$ cat src/rtl/seed_round_ctrl_if.sv
// Handshake and datapath-control bundle between seed_round_ctrl (master) and
// the host block interface / SEED round datapath (slave).
interface seed_round_ctrl_if #(
    parameter int PHASE_W = 2
);
    logic               req_valid;
    logic               req_decrypt;
    logic               req_ready;
    logic               load_block;
    logic               load_key;
    logic               round_en;
    logic               key_step;
    logic               key_dir;
    logic [3:0]         round_idx;
    logic [PHASE_W-1:0] phase;
    logic               sync;
    logic               busy;
    logic               out_valid;
    logic               out_ready;

    modport master (
        input  req_valid, req_decrypt, out_ready,
        output req_ready, load_block, load_key, round_en, key_step, key_dir,
               round_idx, phase, sync, busy, out_valid
    );

    modport slave (
        output req_valid, req_decrypt, out_ready,
        input  req_ready, load_block, load_key, round_en, key_step, key_dir,
               round_idx, phase, sync, busy, out_valid
    );
endinterface

$ cat src/rtl/seed_round_ctrl.sv
// SEED round sequencer: IDLE -> LOAD -> ROUND x NUM_ROUNDS -> DONE, clock-enabled.
// Define SEED_ROUND_CTRL_DECRYPT_EN to build reverse round/key order for decrypt.
module seed_round_ctrl #(
    parameter int NUM_ROUNDS = 16,
    parameter int PHASE_W    = 2
) (
    input  logic              clk,
    input  logic              reset,
    input  logic              clk_en,
    input  logic              abort,
    seed_round_ctrl_if.master bus
);

    typedef enum logic [1:0] {IDLE, LOAD, ROUND, DONE} state_t;

    localparam logic [3:0]         LAST_IDX  = 4'(NUM_ROUNDS - 1);
    localparam logic [PHASE_W-1:0] PHASE_ONE = 1;

    state_t             state_q;
    state_t             state_d;
    logic [PHASE_W-1:0] phase_q;
    logic [3:0]         round_idx_q;
    logic               key_dir_q;

    logic               last_phase;
    logic               final_round;
    logic               accept_dir;
    logic [3:0]         start_idx;
    logic [3:0]         next_idx;

    assign last_phase = &phase_q;

`ifdef SEED_ROUND_CTRL_DECRYPT_EN
    assign accept_dir  = bus.req_decrypt;
    assign final_round = key_dir_q ? (round_idx_q == 4'd0) : (round_idx_q == LAST_IDX);
    assign start_idx   = key_dir_q ? LAST_IDX : 4'd0;
    assign next_idx    = key_dir_q ? (round_idx_q - 4'd1) : (round_idx_q + 4'd1);
`else
    assign accept_dir  = 1'b0;
    assign final_round = (round_idx_q == LAST_IDX);
    assign start_idx   = 4'd0;
    assign next_idx    = round_idx_q + 4'd1;
`endif

    always_ff @(posedge clk or negedge reset) begin
        if (!reset) begin
            state_q <= IDLE;
        end else if (clk_en) begin
            state_q <= state_d;
        end
    end

    // Abort wins over acceptance in IDLE and over out_ready in DONE.
    always_comb begin
        state_d = state_q;
        if (abort) begin
            state_d = IDLE;
        end else begin
            case (state_q)
                IDLE:    if (bus.req_valid) state_d = LOAD;
                LOAD:    state_d = ROUND;
                ROUND:   if (last_phase && final_round) state_d = DONE;
                DONE:    if (bus.out_ready) state_d = IDLE;
                default: state_d = IDLE;
            endcase
        end
    end

    always_ff @(posedge clk or negedge reset) begin
        if (!reset) begin
            phase_q     <= '0;
            round_idx_q <= 4'd0;
            key_dir_q   <= 1'b0;
        end else if (clk_en) begin
            if (abort) begin
                phase_q     <= '0;
                round_idx_q <= 4'd0;
                key_dir_q   <= 1'b0;
            end else begin
                case (state_q)
                    IDLE: begin
                        if (bus.req_valid) key_dir_q <= accept_dir;
                    end
                    LOAD: begin
                        phase_q     <= '0;
                        round_idx_q <= start_idx;
                    end
                    ROUND: begin
                        phase_q <= phase_q + PHASE_ONE;
                        if (last_phase && !final_round) round_idx_q <= next_idx;
                    end
                    default: ;
                endcase
            end
        end
    end

    // Every output comes from registered state, so no input reaches an output combinationally.
    always_comb begin
        bus.req_ready  = 1'b0;
        bus.load_block = 1'b0;
        bus.load_key   = 1'b0;
        bus.round_en   = 1'b0;
        bus.key_step   = 1'b0;
        bus.sync       = 1'b0;
        bus.busy       = 1'b0;
        bus.out_valid  = 1'b0;
        case (state_q)
            IDLE: bus.req_ready = 1'b1;
            LOAD: begin
                bus.load_block = 1'b1;
                bus.load_key   = 1'b1;
                bus.busy       = 1'b1;
            end
            ROUND: begin
                bus.busy     = 1'b1;
                bus.sync     = phase_q[0];
                bus.round_en = last_phase;
                bus.key_step = last_phase && !final_round;
            end
            DONE:    bus.out_valid = 1'b1;
            default: ;
        endcase
    end

    assign bus.phase     = phase_q;
    assign bus.round_idx = round_idx_q;
    assign bus.key_dir   = key_dir_q;

endmodule

$ cat src/flat_wrapper.sv
// flat-port wrapper written by rule: the top's interface ports become plain ports
module seed_round_ctrl_flat 
#(
    parameter int NUM_ROUNDS = 16,
    parameter int PHASE_W    = 2
)
  (clk, reset, clk_en, abort, bus_req_valid, bus_req_decrypt, bus_out_ready, bus_req_ready, bus_load_block, bus_load_key, bus_round_en, bus_key_step, bus_key_dir, bus_round_idx, bus_phase, bus_sync, bus_busy, bus_out_valid);
  seed_round_ctrl_if #(.PHASE_W(PHASE_W)) bus_i ();
  input  logic clk;
  input  logic reset;
  input  logic clk_en;
  input  logic abort;
  input wire logic [$bits(bus_i.req_valid)-1:0] bus_req_valid;
  input wire logic [$bits(bus_i.req_decrypt)-1:0] bus_req_decrypt;
  input wire logic [$bits(bus_i.out_ready)-1:0] bus_out_ready;
  output wire logic [$bits(bus_i.req_ready)-1:0] bus_req_ready;
  output wire logic [$bits(bus_i.load_block)-1:0] bus_load_block;
  output wire logic [$bits(bus_i.load_key)-1:0] bus_load_key;
  output wire logic [$bits(bus_i.round_en)-1:0] bus_round_en;
  output wire logic [$bits(bus_i.key_step)-1:0] bus_key_step;
  output wire logic [$bits(bus_i.key_dir)-1:0] bus_key_dir;
  output wire logic [$bits(bus_i.round_idx)-1:0] bus_round_idx;
  output wire logic [$bits(bus_i.phase)-1:0] bus_phase;
  output wire logic [$bits(bus_i.sync)-1:0] bus_sync;
  output wire logic [$bits(bus_i.busy)-1:0] bus_busy;
  output wire logic [$bits(bus_i.out_valid)-1:0] bus_out_valid;
  assign bus_i.req_valid = bus_req_valid;
  assign bus_i.req_decrypt = bus_req_decrypt;
  assign bus_i.out_ready = bus_out_ready;
  assign bus_req_ready = bus_i.req_ready;
  assign bus_load_block = bus_i.load_block;
  assign bus_load_key = bus_i.load_key;
  assign bus_round_en = bus_i.round_en;
  assign bus_key_step = bus_i.key_step;
  assign bus_key_dir = bus_i.key_dir;
  assign bus_round_idx = bus_i.round_idx;
  assign bus_phase = bus_i.phase;
  assign bus_sync = bus_i.sync;
  assign bus_busy = bus_i.busy;
  assign bus_out_valid = bus_i.out_valid;
  seed_round_ctrl #(.NUM_ROUNDS(NUM_ROUNDS), .PHASE_W(PHASE_W)) u_core (.clk(clk), .reset(reset), .clk_en(clk_en), .abort(abort), .bus(bus_i));
endmodule
$ cat config.mk
export PLATFORM = asap7
export DESIGN_NAME = seed_round_ctrl_flat
export DESIGN_NICKNAME = d
export VERILOG_FILES = /design/src/rtl/seed_round_ctrl_if.sv /design/src/rtl/seed_round_ctrl.sv /design/src/flat_wrapper.sv
export SDC_FILE = /design/constraint.sdc
export NUM_CORES = 1
export LEC_CHECK = 0
export ABC_AREA = 1
export BUFFER_PORTS_ARGS = -buffer_cell BUFx2_ASAP7_75t_R
export CORE_MARGIN = 1
export CORE_UTILIZATION = 50
export CORNER = BC
export DETAILED_ROUTE_END_ITERATION = 12
export PLACE_DENSITY = 0.81
export SLEW_MARGIN = 20
export SYNTH_ARGS = -nofsm -noshare
export SYNTH_HDL_FRONTEND = slang
export SYNTH_SLANG_ARGS = --single-unit
$ cat constraint.sdc
# times in ps, capacitances in fF
create_clock -name clk -period 215 [get_ports clk]
set_input_delay 64.5 -clock clk [delete_from_list [all_inputs] [get_ports clk]]
set_output_delay 64.5 -clock clk [all_outputs]
set_load 2 [all_outputs]
==> flow_results.xml, run 1 <==
<?xml version="1.0" encoding="UTF-8"?>
<metrics>
  <group name="status">
    <metric name="run_status" unit="">complete, no violations</metric>
  </group>
  <group name="setup_path">
    <metric name="cp_slowest_cell" unit="">DFFASRHQNx1_ASAP7_75t_R</metric>
    <metric name="timing.critical_path.buf_inv" unit="">2</metric>
    <metric name="crit_arrival" unit="ps">146</metric>
    <metric name="crit_path_start_kind" unit="">flip-flop</metric>
    <metric name="critPathRequiredTime" unit="ps">151</metric>
    <metric name="critPathKind" unit="">flip-flop to primary output</metric>
    <metric name="worst-r2r-cell-count" unit="">9</metric>
    <metric name="reg2reg_from" unit="">u_core.state_q[0]$_DFFE_PN0P_</metric>
    <metric name="timing.critical_path.mode_cell" unit="">AND2x2_ASAP7_75t_R</metric>
    <metric name="critical-path-top-delay-family" unit="">flip-flops</metric>
    <metric name="crit_chain" unit="">INVx3 &gt; NOR2x1 &gt; AND2x2 &gt; AND2x2 &gt; BUFx2</metric>
    <metric name="timing.critical_path.slowest_cell_delay" unit="ps">54</metric>
    <metric name="r2r-end" unit="">u_core.bus.round_idx[0]$_DFFE_PN0P_</metric>
    <metric name="critical_path.max_fanout" unit="">3</metric>
    <metric name="nature_of_the_critical_path_endpoint" unit="">primary output</metric>
    <metric name="reg2reg_slack" unit="ps">21</metric>
  </group>
  <group name="clocking">
    <metric name="htree_levels" unit="">1</metric>
    <metric name="cts_inserted_buffers" unit="">3</metric>
    <metric name="clock_network_latency_to_the_later_pin_of_the_worst_skew_pair" unit="ps">28</metric>
    <metric name="clkSlewWorstSetupHoldPaths" unit="ps">12</metric>
    <metric name="cts-root-to-sink-buffers" unit="">2</metric>
    <metric name="clock_tree.root_cell" unit="">BUFx2_ASAP7_75t_R</metric>
    <metric name="cts_tree" unit="">done</metric>
    <metric name="cts_sinks" unit="">8</metric>
    <metric name="post_cts_hold_buffer_count" unit="">0</metric>
  </group>
  <group name="layout">
    <metric name="final_net_count" unit="">129</metric>
    <metric name="regArea" unit="sq um">3.03</metric>
    <metric name="multi_input_comb_area" unit="sq um">6.55</metric>
    <metric name="layout-area-overhead-vs-synth" unit="%">28.9</metric>
    <metric name="n_antenna_cell" unit="">0</metric>
    <metric name="fillers" unit="">131</metric>
    <metric name="post_route_cells_drive_above_1_share" unit="">0.375</metric>
  </group>
  <group name="sta">
    <metric name="timing_max_transition_violations_final" unit="">0</metric>
    <metric name="fin_crit_sh" unit="">0.979</metric>
    <metric name="fin_worst_skew" unit="ps">1.52</metric>
    <metric name="achievable-frequency" unit="MHz">4750</metric>
    <metric name="fin_worst_hold_slack" unit="ps">33.7</metric>
    <metric name="finalHoldViolCount" unit="">0</metric>
    <metric name="tightestPinTransition" unit="ps">61.4</metric>
    <metric name="timing.max_slew.rel_slack" unit="">0.808</metric>
    <metric name="period_needed" unit="ps">210</metric>
    <metric name="setup-violations-final" unit="">0</metric>
  </group>
  <group name="global_route">
    <metric name="globalRouteTotalUtil" unit="">0.0564</metric>
    <metric name="wire_length_of_the_first_global_routing_pass" unit="microns">313</metric>
    <metric name="m3_usage" unit="">0.125</metric>
    <metric name="grt_start_max_net_pins" unit="">10</metric>
    <metric name="globalRoute.totalOverflow" unit="">0</metric>
    <metric name="grtUsagem4" unit="">0.0175</metric>
    <metric name="grt_most_used_layer" unit="">M3</metric>
    <metric name="vias_in_the_first_global_route" unit="">787</metric>
    <metric name="grt.m2_usage" unit="">0.106</metric>
  </group>
  <group name="routing">
    <metric name="drt_wl_total" unit="microns">192</metric>
    <metric name="drt_first_iter_violations" unit="">2</metric>
    <metric name="drt_pre_antenna_iters" unit="">2</metric>
    <metric name="route.vias.total" unit="">779</metric>
    <metric name="detail_route.vias_per_cell" unit="">5.06</metric>
    <metric name="antenna_viol_nets_final" unit="">0</metric>
    <metric name="drt-wirelength-per-cell" unit="microns">1.25</metric>
    <metric name="drc_errors" unit="">0</metric>
  </group>
  <group name="pwr">
    <metric name="pwr_density_cell" unit="nW/um^2">25900</metric>
    <metric name="power_leakage" unit="uW">0.00769</metric>
    <metric name="worst_ir_drop_vdd" unit="mV">8.98</metric>
    <metric name="pwr-share-clk" unit="">0.105</metric>
    <metric name="p_sw_frac" unit="">0.494</metric>
    <metric name="power_switching" unit="uW">180</metric>
    <metric name="power.combinational.fraction" unit="">0.671</metric>
    <metric name="pnr_total_power" unit="uW">365</metric>
    <metric name="internal_power" unit="uW">185</metric>
    <metric name="power.share.sequential" unit="">0.224</metric>
  </group>
  <group name="job">
    <metric name="drv_cap" unit="">0</metric>
  </group>
  <group name="die">
    <metric name="die_w" unit="microns">6.68</metric>
    <metric name="die_area" unit="sq um">44.6</metric>
    <metric name="fp-row-count" unit="">17</metric>
    <metric name="fp.coreArea" unit="sq um">21.3</metric>
    <metric name="die_height" unit="microns">6.68</metric>
    <metric name="initial_cell_density_of_the_core" unit="">0.513</metric>
    <metric name="ios" unit="">22</metric>
  </group>
  <group name="yosys">
    <metric name="synth-main-ff-cell" unit="">DFFASRHQNx1_ASAP7_75t_R</metric>
    <metric name="synth_largest_type_area_fraction" unit="">0.277</metric>
    <metric name="yosysUniqueCellTypes" unit="">26</metric>
    <metric name="synth-seq-area-share" unit="">0.277</metric>
    <metric name="netlist_area" unit="sq um">10.9</metric>
    <metric name="post_synth_inst_count" unit="">87</metric>
    <metric name="post-synth-top-area-cell" unit="">DFFASRHQNx1_ASAP7_75t_R</metric>
    <metric name="synth.most_common_cell" unit="">INVx1_ASAP7_75t_R</metric>
    <metric name="synthesis.area_per_instance" unit="sq um">0.126</metric>
    <metric name="synth-seq-cells" unit="">8</metric>
    <metric name="ys_async_sr_fraction" unit="">1.00</metric>
    <metric name="synth.yosys.warnings" unit="">1</metric>
    <metric name="synth.top_cells.by_area" unit="">DFFASRHQNx1_ASAP7_75t_R, NAND2x1_ASAP7_75t_R, OAI21x1_ASAP7_75t_R</metric>
    <metric name="post_synth_most_frequent_cells" unit="">INVx1_ASAP7_75t_R, NAND2x1_ASAP7_75t_R, OAI21x1_ASAP7_75t_R</metric>
  </group>
  <group name="placement">
    <metric name="half_perimeter_wire_length_of_the_detailed_placement_result" unit="microns">164</metric>
    <metric name="io_buffers" unit="">19</metric>
    <metric name="gp_congestion" unit="">0.482</metric>
  </group>
  <group name="min_path">
    <metric name="holdCritPathClass" unit="">primary input to asynchronous set/reset pin</metric>
  </group>
</metrics>
-- worst max path at each step --
stage | from | to | cells after the start
finish | u_core.state_q[0]$_DFFE_PN0P_ | bus_key_step | 5
floorplan | u_core.state_q[0]$_DFFE_PN0P_ | bus_key_step | 5
detailed placement | u_core.bus.round_idx[1]$_DFFE_PN0P_ | bus_key_step | 4
CTS | u_core.state_q[1]$_DFFE_PN0P_ | bus_req_ready | 4
global placement | u_core.bus.round_idx[1]$_DFFE_PN0P_ | bus_key_step | 4
global route | u_core.state_q[0]$_DFFE_PN0P_ | bus_key_step | 5
-- layout make-up --
class,instances,area share
tie,9,0.0279
tap,34,0.0703
inverter,17,0.0589
multi-input combinational,56,0.464
sequential,8,0.215
timing repair buffer,27,0.148
clock buffer,3,0.0155
-- through the flow --
step / utilization / setup TNS [ps] / cells / area [sq um] / setup slack (ps)
floorplan: - / 0 / 94 / 11.2 / 38.3
global placement: 0.631 / 0 / 146 / 13.4 / 28.3
detailed placement: 0.631 / 0 / 146 / 13.4 / 26.6
CTS: 0.649 / 0 / 151 / 13.8 / 2.00
global route: 0.661 / -0.0838 / 154 / 14.1 / -0.0838
finish: 0.661 / 0 / 154 / 14.1 / 4.61
-- cells by family after synthesis --
logic type / Yosys count / synth area share
other: 2 / 0.00800
DFF: 8 / 0.277
AOI/OAI and AO/OA: 15 / 0.157
xor gates and xnor gates: 2 / 0.0307
and+or+nand+nor: 39 / 0.411
buffers and inverters: 21 / 0.116
-- metal layers --
layer	vias up	routed length, microns	part of all wire
M2	404	66	0.34
M1	317	-	-
M5	0	12	0.063
M4	21	10	0.052
M6	0	0	0
M3	37	101	0.53
M7	-	0	0
-- placed cells by master (no fill, tap or decap), drive strengths merged --
master and n:
DFFASRHQN 8, TIEHI 8, OAI21 9, INV 17, AO21 2, BUF 30
NOR3 2, AOI21 3, NOR2 9, XOR2 2, NAND3 6, NAND2 14
AOI22 1, AND3 2, TIELO 1, AND2 6
-- sequential cells by signal (all words and copies together), names as in the netlist --
| signal | cells |
|---|---|
| u_core.state_q | 2 |
| u_core.bus.phase | 2 |
| u_core.bus.round_idx | 4 |
-- power groups by stage --
stage / clock [uW] / sequential [uW] / combinational (uW)
after detailed placement: 0 / 85.3 / 231
final: 38.3 / 81.9 / 245
after floorplan: 0 / 77.1 / 195
after CTS: 38.8 / 82.7 / 237
after global routing: 41.5 / 82.9 / 255
after global placement: 0 / 84.9 / 229
-- what timing repair did --
item | in CTS | in global routing
gates resized for setup | 0 | 0
pin swaps | 0 | 1
setup endpoints to repair | 1 | 2
setup buffers | 2 | 3
Note: power is estimated with default switching activity, not from simulation.
==> run 2: changes to the inputs <==
CORE_MARGIN = 0.75   (was 1)
RECOVER_POWER = 25   (was unset)
SETUP_SLACK_MARGIN = 10.0   (was unset)
==> flow_results.xml, run 2 (synthesized netlist as in run 1, its figures left out) <==
<?xml version="1.0" encoding="UTF-8"?>
<metrics>
  <group name="pwr">
    <metric name="power_switching" unit="uW">190</metric>
    <metric name="pnr_total_power" unit="uW">404</metric>
    <metric name="power_leakage" unit="uW">0.00839</metric>
    <metric name="pwr_density_cell" unit="nW/um^2">27500</metric>
    <metric name="pwr-share-clk" unit="">0.094</metric>
    <metric name="power.combinational.fraction" unit="">0.709</metric>
    <metric name="worst_ir_drop_vdd" unit="mV">10.2</metric>
    <metric name="power.share.sequential" unit="">0.197</metric>
    <metric name="internal_power" unit="uW">214</metric>
    <metric name="p_sw_frac" unit="">0.471</metric>
  </group>
  <group name="layout">
    <metric name="post_route_cells_drive_above_1_share" unit="">0.413</metric>
    <metric name="largest_reg_flops" unit="">4</metric>
    <metric name="commonest_non_fill_non_tap_cell_in_the_layout" unit="">BUFx2_ASAP7_75t_R</metric>
    <metric name="layout_common_cells" unit="">BUFx2_ASAP7_75t_R, BUFx3_ASAP7_75t_R, INVx1_ASAP7_75t_R, NAND2x1_ASAP7_75t_R, OAI21x1_ASAP7_75t_R</metric>
    <metric name="layout-area-overhead-vs-synth" unit="%">34.5</metric>
    <metric name="n_antenna_cell" unit="">0</metric>
    <metric name="final_net_count" unit="">135</metric>
  </group>
  <group name="job">
    <metric name="drv_cap" unit="">0</metric>
  </group>
  <group name="placement">
    <metric name="io_buffers" unit="">19</metric>
    <metric name="half_perimeter_wire_length_of_the_detailed_placement_result" unit="microns">150</metric>
    <metric name="gp_congestion" unit="">0.514</metric>
  </group>
  <group name="status">
    <metric name="run_status" unit="">complete, no violations</metric>
  </group>
  <group name="routing">
    <metric name="route.vias.total" unit="">824</metric>
    <metric name="antenna_viol_nets_final" unit="">0</metric>
    <metric name="drt_first_iter_violations" unit="">4</metric>
    <metric name="drc_errors" unit="">0</metric>
    <metric name="drt-wirelength-per-cell" unit="microns">1.22</metric>
    <metric name="drt_pre_antenna_iters" unit="">2</metric>
    <metric name="drt_wl_total" unit="microns">195</metric>
    <metric name="detail_route.vias_per_cell" unit="">5.15</metric>
  </group>
  <group name="clocking">
    <metric name="clock_tree.root_cell" unit="">BUFx2_ASAP7_75t_R</metric>
    <metric name="htree_levels" unit="">1</metric>
    <metric name="cts-root-to-sink-buffers" unit="">2</metric>
    <metric name="clock_network_latency_to_the_later_pin_of_the_worst_skew_pair" unit="ps">28</metric>
    <metric name="cts_tree" unit="">done</metric>
    <metric name="cts_sinks" unit="">8</metric>
    <metric name="clkSlewWorstSetupHoldPaths" unit="ps">11</metric>
    <metric name="cts_inserted_buffers" unit="">3</metric>
  </group>
  <group name="min_path">
    <metric name="holdCritPathClass" unit="">primary input to asynchronous set/reset pin</metric>
  </group>
  <group name="setup_path">
    <metric name="critPathKind" unit="">flip-flop to primary output</metric>
    <metric name="r2r-end" unit="">u_core.bus.phase[0]$_DFFE_PN0P_</metric>
    <metric name="nature_of_the_critical_path_endpoint" unit="">primary output</metric>
    <metric name="critPathRequiredTime" unit="ps">151</metric>
    <metric name="critical_path.max_fanout" unit="">3</metric>
    <metric name="reg2reg_from" unit="">u_core.state_q[1]$_DFFE_PN0P_</metric>
    <metric name="worst-r2r-cell-count" unit="">7</metric>
    <metric name="crit_arrival" unit="ps">141</metric>
    <metric name="reg2reg_slack" unit="ps">19</metric>
    <metric name="crit_path_start_kind" unit="">flip-flop</metric>
  </group>
  <group name="global_route">
    <metric name="grt_start_max_net_pins" unit="">10</metric>
    <metric name="wire_length_of_the_first_global_routing_pass" unit="microns">313</metric>
    <metric name="globalRouteTotalUtil" unit="">0.0678</metric>
    <metric name="vias_in_the_first_global_route" unit="">807</metric>
    <metric name="globalRoute.totalOverflow" unit="">0</metric>
  </group>
  <group name="sta">
    <metric name="final.setup.tns" unit="ps">0</metric>
    <metric name="setup-violations-final" unit="">0</metric>
    <metric name="tightestPinTransition" unit="ps">59.6</metric>
    <metric name="fin_worst_skew" unit="ps">1.32</metric>
    <metric name="timing.max_slew.rel_slack" unit="">0.814</metric>
    <metric name="period_needed" unit="ps">206</metric>
    <metric name="fin_crit_sh" unit="">0.957</metric>
    <metric name="achievable-frequency" unit="MHz">4860</metric>
    <metric name="timing_max_transition_violations_final" unit="">0</metric>
    <metric name="unrepaired_setup_endpoints_after_global_routing" unit="">true</metric>
    <metric name="finalHoldViolCount" unit="">0</metric>
  </group>
  <group name="die">
    <metric name="die_height" unit="microns">6.18</metric>
    <metric name="ios" unit="">22</metric>
    <metric name="die_area" unit="sq um">38.1</metric>
    <metric name="die_w" unit="microns">6.18</metric>
    <metric name="fp.coreArea" unit="sq um">21.3</metric>
    <metric name="fp-row-count" unit="">17</metric>
    <metric name="initial_cell_density_of_the_core" unit="">0.513</metric>
  </group>
</metrics>
-- run 2: cell types whose count changed in the layout (fill, tap and decap cells not counted) --
cell / delta
BUFx3_ASAP7_75t_R: +8
NAND2x2_ASAP7_75t_R: +1
BUFx2_ASAP7_75t_R: -2
NAND2x1_ASAP7_75t_R: -1
-- run 2: final cells by class --
class,count,area [sq um]
clock buffer,3,0.219
fill,116,6.60
inverter,17,0.831
multi-input combinational,56,6.60
sequential,8,3.03
tap,34,0.991
tie,9,0.394
timing repair buffer,33,2.64
-- run 2: worst max path at each step --
stage,from,endpoint,slack [ps]
floorplan,u_core.state_q[0]$_DFFE_PN0P_,bus_key_step,38
global placement,u_core.state_q[0]$_DFFE_PN0P_,bus_key_step,27
detailed placement,abort,u_core.bus.round_idx[0]$_DFFE_PN0P_,26
CTS,u_core.state_q[0]$_DFFE_PN0P_,bus_key_step,9
global route,u_core.state_q[0]$_DFFE_PN0P_,bus_key_step,4
finish,u_core.state_q[0]$_DFFE_PN0P_,bus_key_step,9
-- run 2: power groups by stage --
stage | Sequential [uW] | Combinational [uW] | Clock [uW]
5_1_grt | 81.1 | 300 | 39.8
4_1_cts | 79.6 | 260 | 38.1
6_report | 79.7 | 286 | 38.0
2_1_floorplan | 77.1 | 195 | 0
3_3_place_gp | 90.0 | 223 | 0
3_5_place_dp | 91.0 | 225 | 0
-- run 2: critical path, cell delays in order, from the launching register on --
cell	delay, ps
DFFASRHQNx1_ASAP7_75t_R	52
INVx3_ASAP7_75t_R	10
NOR2x1_ASAP7_75t_R	7
AND2x2_ASAP7_75t_R	17
AND2x2_ASAP7_75t_R	14
BUFx3_ASAP7_75t_R	13
-- run 2: metrics by stage --
step / worst slack (ps) / hold WS [ps] / std cells / utilization / area [sq um]
2_1_floorplan: 38.3 / 40.2 / 94 / - / 11.2
3_3_place_gp: 27.4 / 41.3 / 146 / 0.631 / 13.4
3_5_place_dp: 26.2 / 43.3 / 146 / 0.631 / 13.4
4_1_cts: 9.29 / 33.3 / 157 / 0.674 / 14.4
5_1_grt: 4.38 / 33.6 / 160 / 0.690 / 14.7
6_report: 9.22 / 33.6 / 160 / 0.690 / 14.7
-- run 2: metal layers --
metal | track usage | part of all wire | wire (microns) | up-vias
M7 | 0 | 0 | 0 | -
M2 | 0.134 | 0.34 | 67 | 442
M5 | 0.0245 | 0.056 | 11 | 0
M4 | 0.0213 | 0.062 | 12 | 16
M1 | - | - | - | 329
M6 | 0 | 0 | 0 | 0
M3 | 0.149 | 0.53 | 104 | 37
-- run 2: what timing repair did --
action | CTS | global route
gates cloned | 0 | 0
hold buffers | 0 | 0
setup buffers | 8 | 3
pin swaps | 1 | 2
gates resized for setup | 1 | 2
setup endpoints to repair | 7 | 5
==> run 3: changes to the inputs <==
PLACE_DENSITY = 0.75   (was 0.81)
==> flow_results.xml, run 3 (synthesized netlist as in run 1, its figures left out) <==
<?xml version="1.0" encoding="UTF-8"?>
<metrics>
  <group name="routing">
    <metric name="drt-wirelength-per-cell" unit="microns">1.17</metric>
    <metric name="wl_m2" unit="microns">62</metric>
    <metric name="drt_pre_antenna_iters" unit="">2</metric>
    <metric name="antenna_viol_nets_final" unit="">0</metric>
    <metric name="drt_first_iter_violations" unit="">4</metric>
    <metric name="route.vias.total" unit="">823</metric>
    <metric name="detail_route.vias_per_cell" unit="">5.08</metric>
    <metric name="dr_wl_m4" unit="microns">21</metric>
    <metric name="drc_errors" unit="">0</metric>
    <metric name="drt_wl_total" unit="microns">189</metric>
    <metric name="routed-wl-m3" unit="microns">98</metric>
  </group>
  <group name="sta">
    <metric name="timing_max_transition_violations_final" unit="">0</metric>
    <metric name="fin_crit_sh" unit="">0.960</metric>
    <metric name="setup-violations-final" unit="">0</metric>
    <metric name="unrepaired_setup_endpoints_after_global_routing" unit="">true</metric>
    <metric name="achievable-frequency" unit="MHz">4840</metric>
    <metric name="finalHoldViolCount" unit="">0</metric>
    <metric name="period_needed" unit="ps">206</metric>
    <metric name="fin_worst_skew" unit="ps">1.31</metric>
    <metric name="final.setup.tns" unit="ps">0</metric>
    <metric name="tightestPinTransition" unit="ps">58.9</metric>
    <metric name="timing.max_slew.rel_slack" unit="">0.816</metric>
  </group>
  <group name="setup_path">
    <metric name="critPathKind" unit="">flip-flop to primary output</metric>
    <metric name="crit_chain" unit="">INVx1 &gt; AND3x1 &gt; BUFx2</metric>
    <metric name="crit_path_start_kind" unit="">flip-flop</metric>
    <metric name="nature_of_the_critical_path_endpoint" unit="">primary output</metric>
    <metric name="cp_slowest_cell" unit="">DFFASRHQNx1_ASAP7_75t_R</metric>
    <metric name="critPathRequiredTime" unit="ps">151</metric>
    <metric name="critical_path.max_fanout" unit="">5</metric>
    <metric name="timing.critical_path.slowest_cell_delay" unit="ps">54</metric>
    <metric name="crit_arrival" unit="ps">142</metric>
  </group>
  <group name="pwr">
    <metric name="power_leakage" unit="uW">0.00874</metric>
    <metric name="pwr_density_cell" unit="nW/um^2">27000</metric>
    <metric name="worst_ir_drop_vdd" unit="mV">9.29</metric>
  </group>
  <group name="placement">
    <metric name="gp_congestion" unit="">0.514</metric>
    <metric name="half_perimeter_wire_length_of_the_detailed_placement_result" unit="microns">149</metric>
    <metric name="post_dp_cell_area" unit="sq um">13.4</metric>
    <metric name="io_buffers" unit="">19</metric>
  </group>
  <group name="clocking">
    <metric name="cts_inserted_buffers" unit="">3</metric>
    <metric name="clock_network_latency_to_the_later_pin_of_the_worst_skew_pair" unit="ps">28</metric>
    <metric name="clock_tree.root_cell" unit="">BUFx2_ASAP7_75t_R</metric>
    <metric name="post_cts_hold_buffer_count" unit="">0</metric>
    <metric name="htree_levels" unit="">1</metric>
    <metric name="cts_sinks" unit="">8</metric>
    <metric name="cts_tree" unit="">done</metric>
    <metric name="clkSlewWorstSetupHoldPaths" unit="ps">12</metric>
    <metric name="cts-root-to-sink-buffers" unit="">2</metric>
  </group>
  <group name="min_path">
    <metric name="holdCritPathClass" unit="">primary input to asynchronous set/reset pin</metric>
  </group>
  <group name="layout">
    <metric name="n_antenna_cell" unit="">0</metric>
    <metric name="layout-area-overhead-vs-synth" unit="%">36.7</metric>
    <metric name="commonest_non_fill_non_tap_cell_in_the_layout" unit="">BUFx2_ASAP7_75t_R</metric>
    <metric name="multi_input_comb_area" unit="sq um">6.60</metric>
    <metric name="layout_common_cells" unit="">BUFx2_ASAP7_75t_R, BUFx3_ASAP7_75t_R, INVx1_ASAP7_75t_R, NAND2x1_ASAP7_75t_R, OAI21x1_ASAP7_75t_R</metric>
    <metric name="largest_reg_flops" unit="">4</metric>
    <metric name="final_net_count" unit="">137</metric>
    <metric name="regArea" unit="sq um">3.03</metric>
    <metric name="post_route_cells_drive_above_1_share" unit="">0.422</metric>
    <metric name="fillers" unit="">126</metric>
    <metric name="stdcell_area" unit="sq um">14.9</metric>
  </group>
  <group name="global_route">
    <metric name="vias_in_the_first_global_route" unit="">799</metric>
    <metric name="wire_length_of_the_first_global_routing_pass" unit="microns">324</metric>
    <metric name="grt_start_max_net_pins" unit="">10</metric>
    <metric name="globalRouteTotalUtil" unit="">0.0712</metric>
    <metric name="globalRoute.totalOverflow" unit="">0</metric>
  </group>
  <group name="status">
    <metric name="run_status" unit="">complete, no violations</metric>
  </group>
  <group name="die">
    <metric name="fp-row-count" unit="">17</metric>
    <metric name="die_w" unit="microns">6.18</metric>
    <metric name="initial_cell_density_of_the_core" unit="">0.513</metric>
    <metric name="fp.coreArea" unit="sq um">21.3</metric>
    <metric name="die_height" unit="microns">6.18</metric>
    <metric name="die_area" unit="sq um">38.1</metric>
    <metric name="ios" unit="">22</metric>
  </group>
  <group name="job">
    <metric name="drv_cap" unit="">0</metric>
  </group>
</metrics>
-- run 3: changes by cell type in the layout (fill, tap and decap cells not counted), sizes merged --
cell,before,now
BUF,36,38
-- run 3: report_power, final --
part | total [uW] | leakage, uW | switching (uW) | internal, uW
registers | 78.8 | 0.000835 | 15.5 | 63.4
logic | 287 | 0.00778 | 154 | 133
clock network | 37.6 | 0.000130 | 18.9 | 18.7
total | 403 | 0.00874 | 188 | 215
-- run 3: final timing paths --
| path | endpoint | slack, ps | start | cells after the start |
|---|---|---|---|---|
| worst min-delay path | u_core.bus.round_idx[2]$_DFFE_PN0P_ | 33 | reset | 1 |
| worst min register to register | u_core.bus.round_idx[3]$_DFFE_PN0P_ | 52 | u_core.bus.round_idx[3]$_DFFE_PN0P_ | 2 |
| worst max register to register | u_core.bus.phase[0]$_DFFE_PN0P_ | 18 | u_core.state_q[0]$_DFFE_PN0P_ | 7 |
| min in group clk | u_core.bus.round_idx[3]$_DFFE_PN0P_ | 52 | u_core.bus.round_idx[3]$_DFFE_PN0P_ | 2 |
| max in group asynchronous | u_core.bus.phase[1]$_DFFE_PN0P_ | 170 | reset | 1 |
| worst max-delay path | bus_sync | 9 | u_core.state_q[1]$_DFFE_PN0P_ | 3 |
-- run 3: final cells by class --
class	instances	area share
Timing Repair Buffer	35	0.192
Inverter	17	0.0556
Tap cell	34	0.0663
Clock buffer	3	0.0146
Multi-Input combinational cell	56	0.442
Tie cell	9	0.0263
Sequential cell	8	0.203
-- run 3: repair_timing --
item,CTS,global route
cloned,0,0
setup buffers,8,5
gates resized for setup,3,1
pin swaps,1,2
endpoints found under the setup margin,7,4
-- run 3: metal layers --
metal | vias up | global-route usage | part of all wire
M1 | 333 | - | -
M2 | 437 | 0.140 | 0.33
M3 | 42 | 0.149 | 0.52
M4 | 11 | 0.0236 | 0.11
M5 | 0 | 0.0355 | 0.037
M6 | 0 | 0 | 0
M7 | - | 0 | 0
-- run 3: worst max-delay path: cells and delay by family, from the launching register on --
family,cells,cell delay (ps)
buffers and inverters,2,38
AND/OR/NAND/NOR,1,22
flip-flops,1,54
-- run 3: stage by stage --
| step | cells | setup WS [ps] | hold WS [ps] | power (uW) | utilization |
|---|---|---|---|---|---|
| CTS | 157 | 9.29 | 33.4 | 378 | 0.678 |
| global placement | 146 | 27.4 | 41.9 | 308 | 0.631 |
| detailed placement | 146 | 26.7 | 41.8 | 310 | 0.631 |
| global route | 162 | 2.95 | 33.4 | 420 | 0.701 |
| floorplan | 94 | 38.3 | 40.2 | 272 | - |
| finish | 162 | 8.60 | 33.4 | 403 | 0.701 |
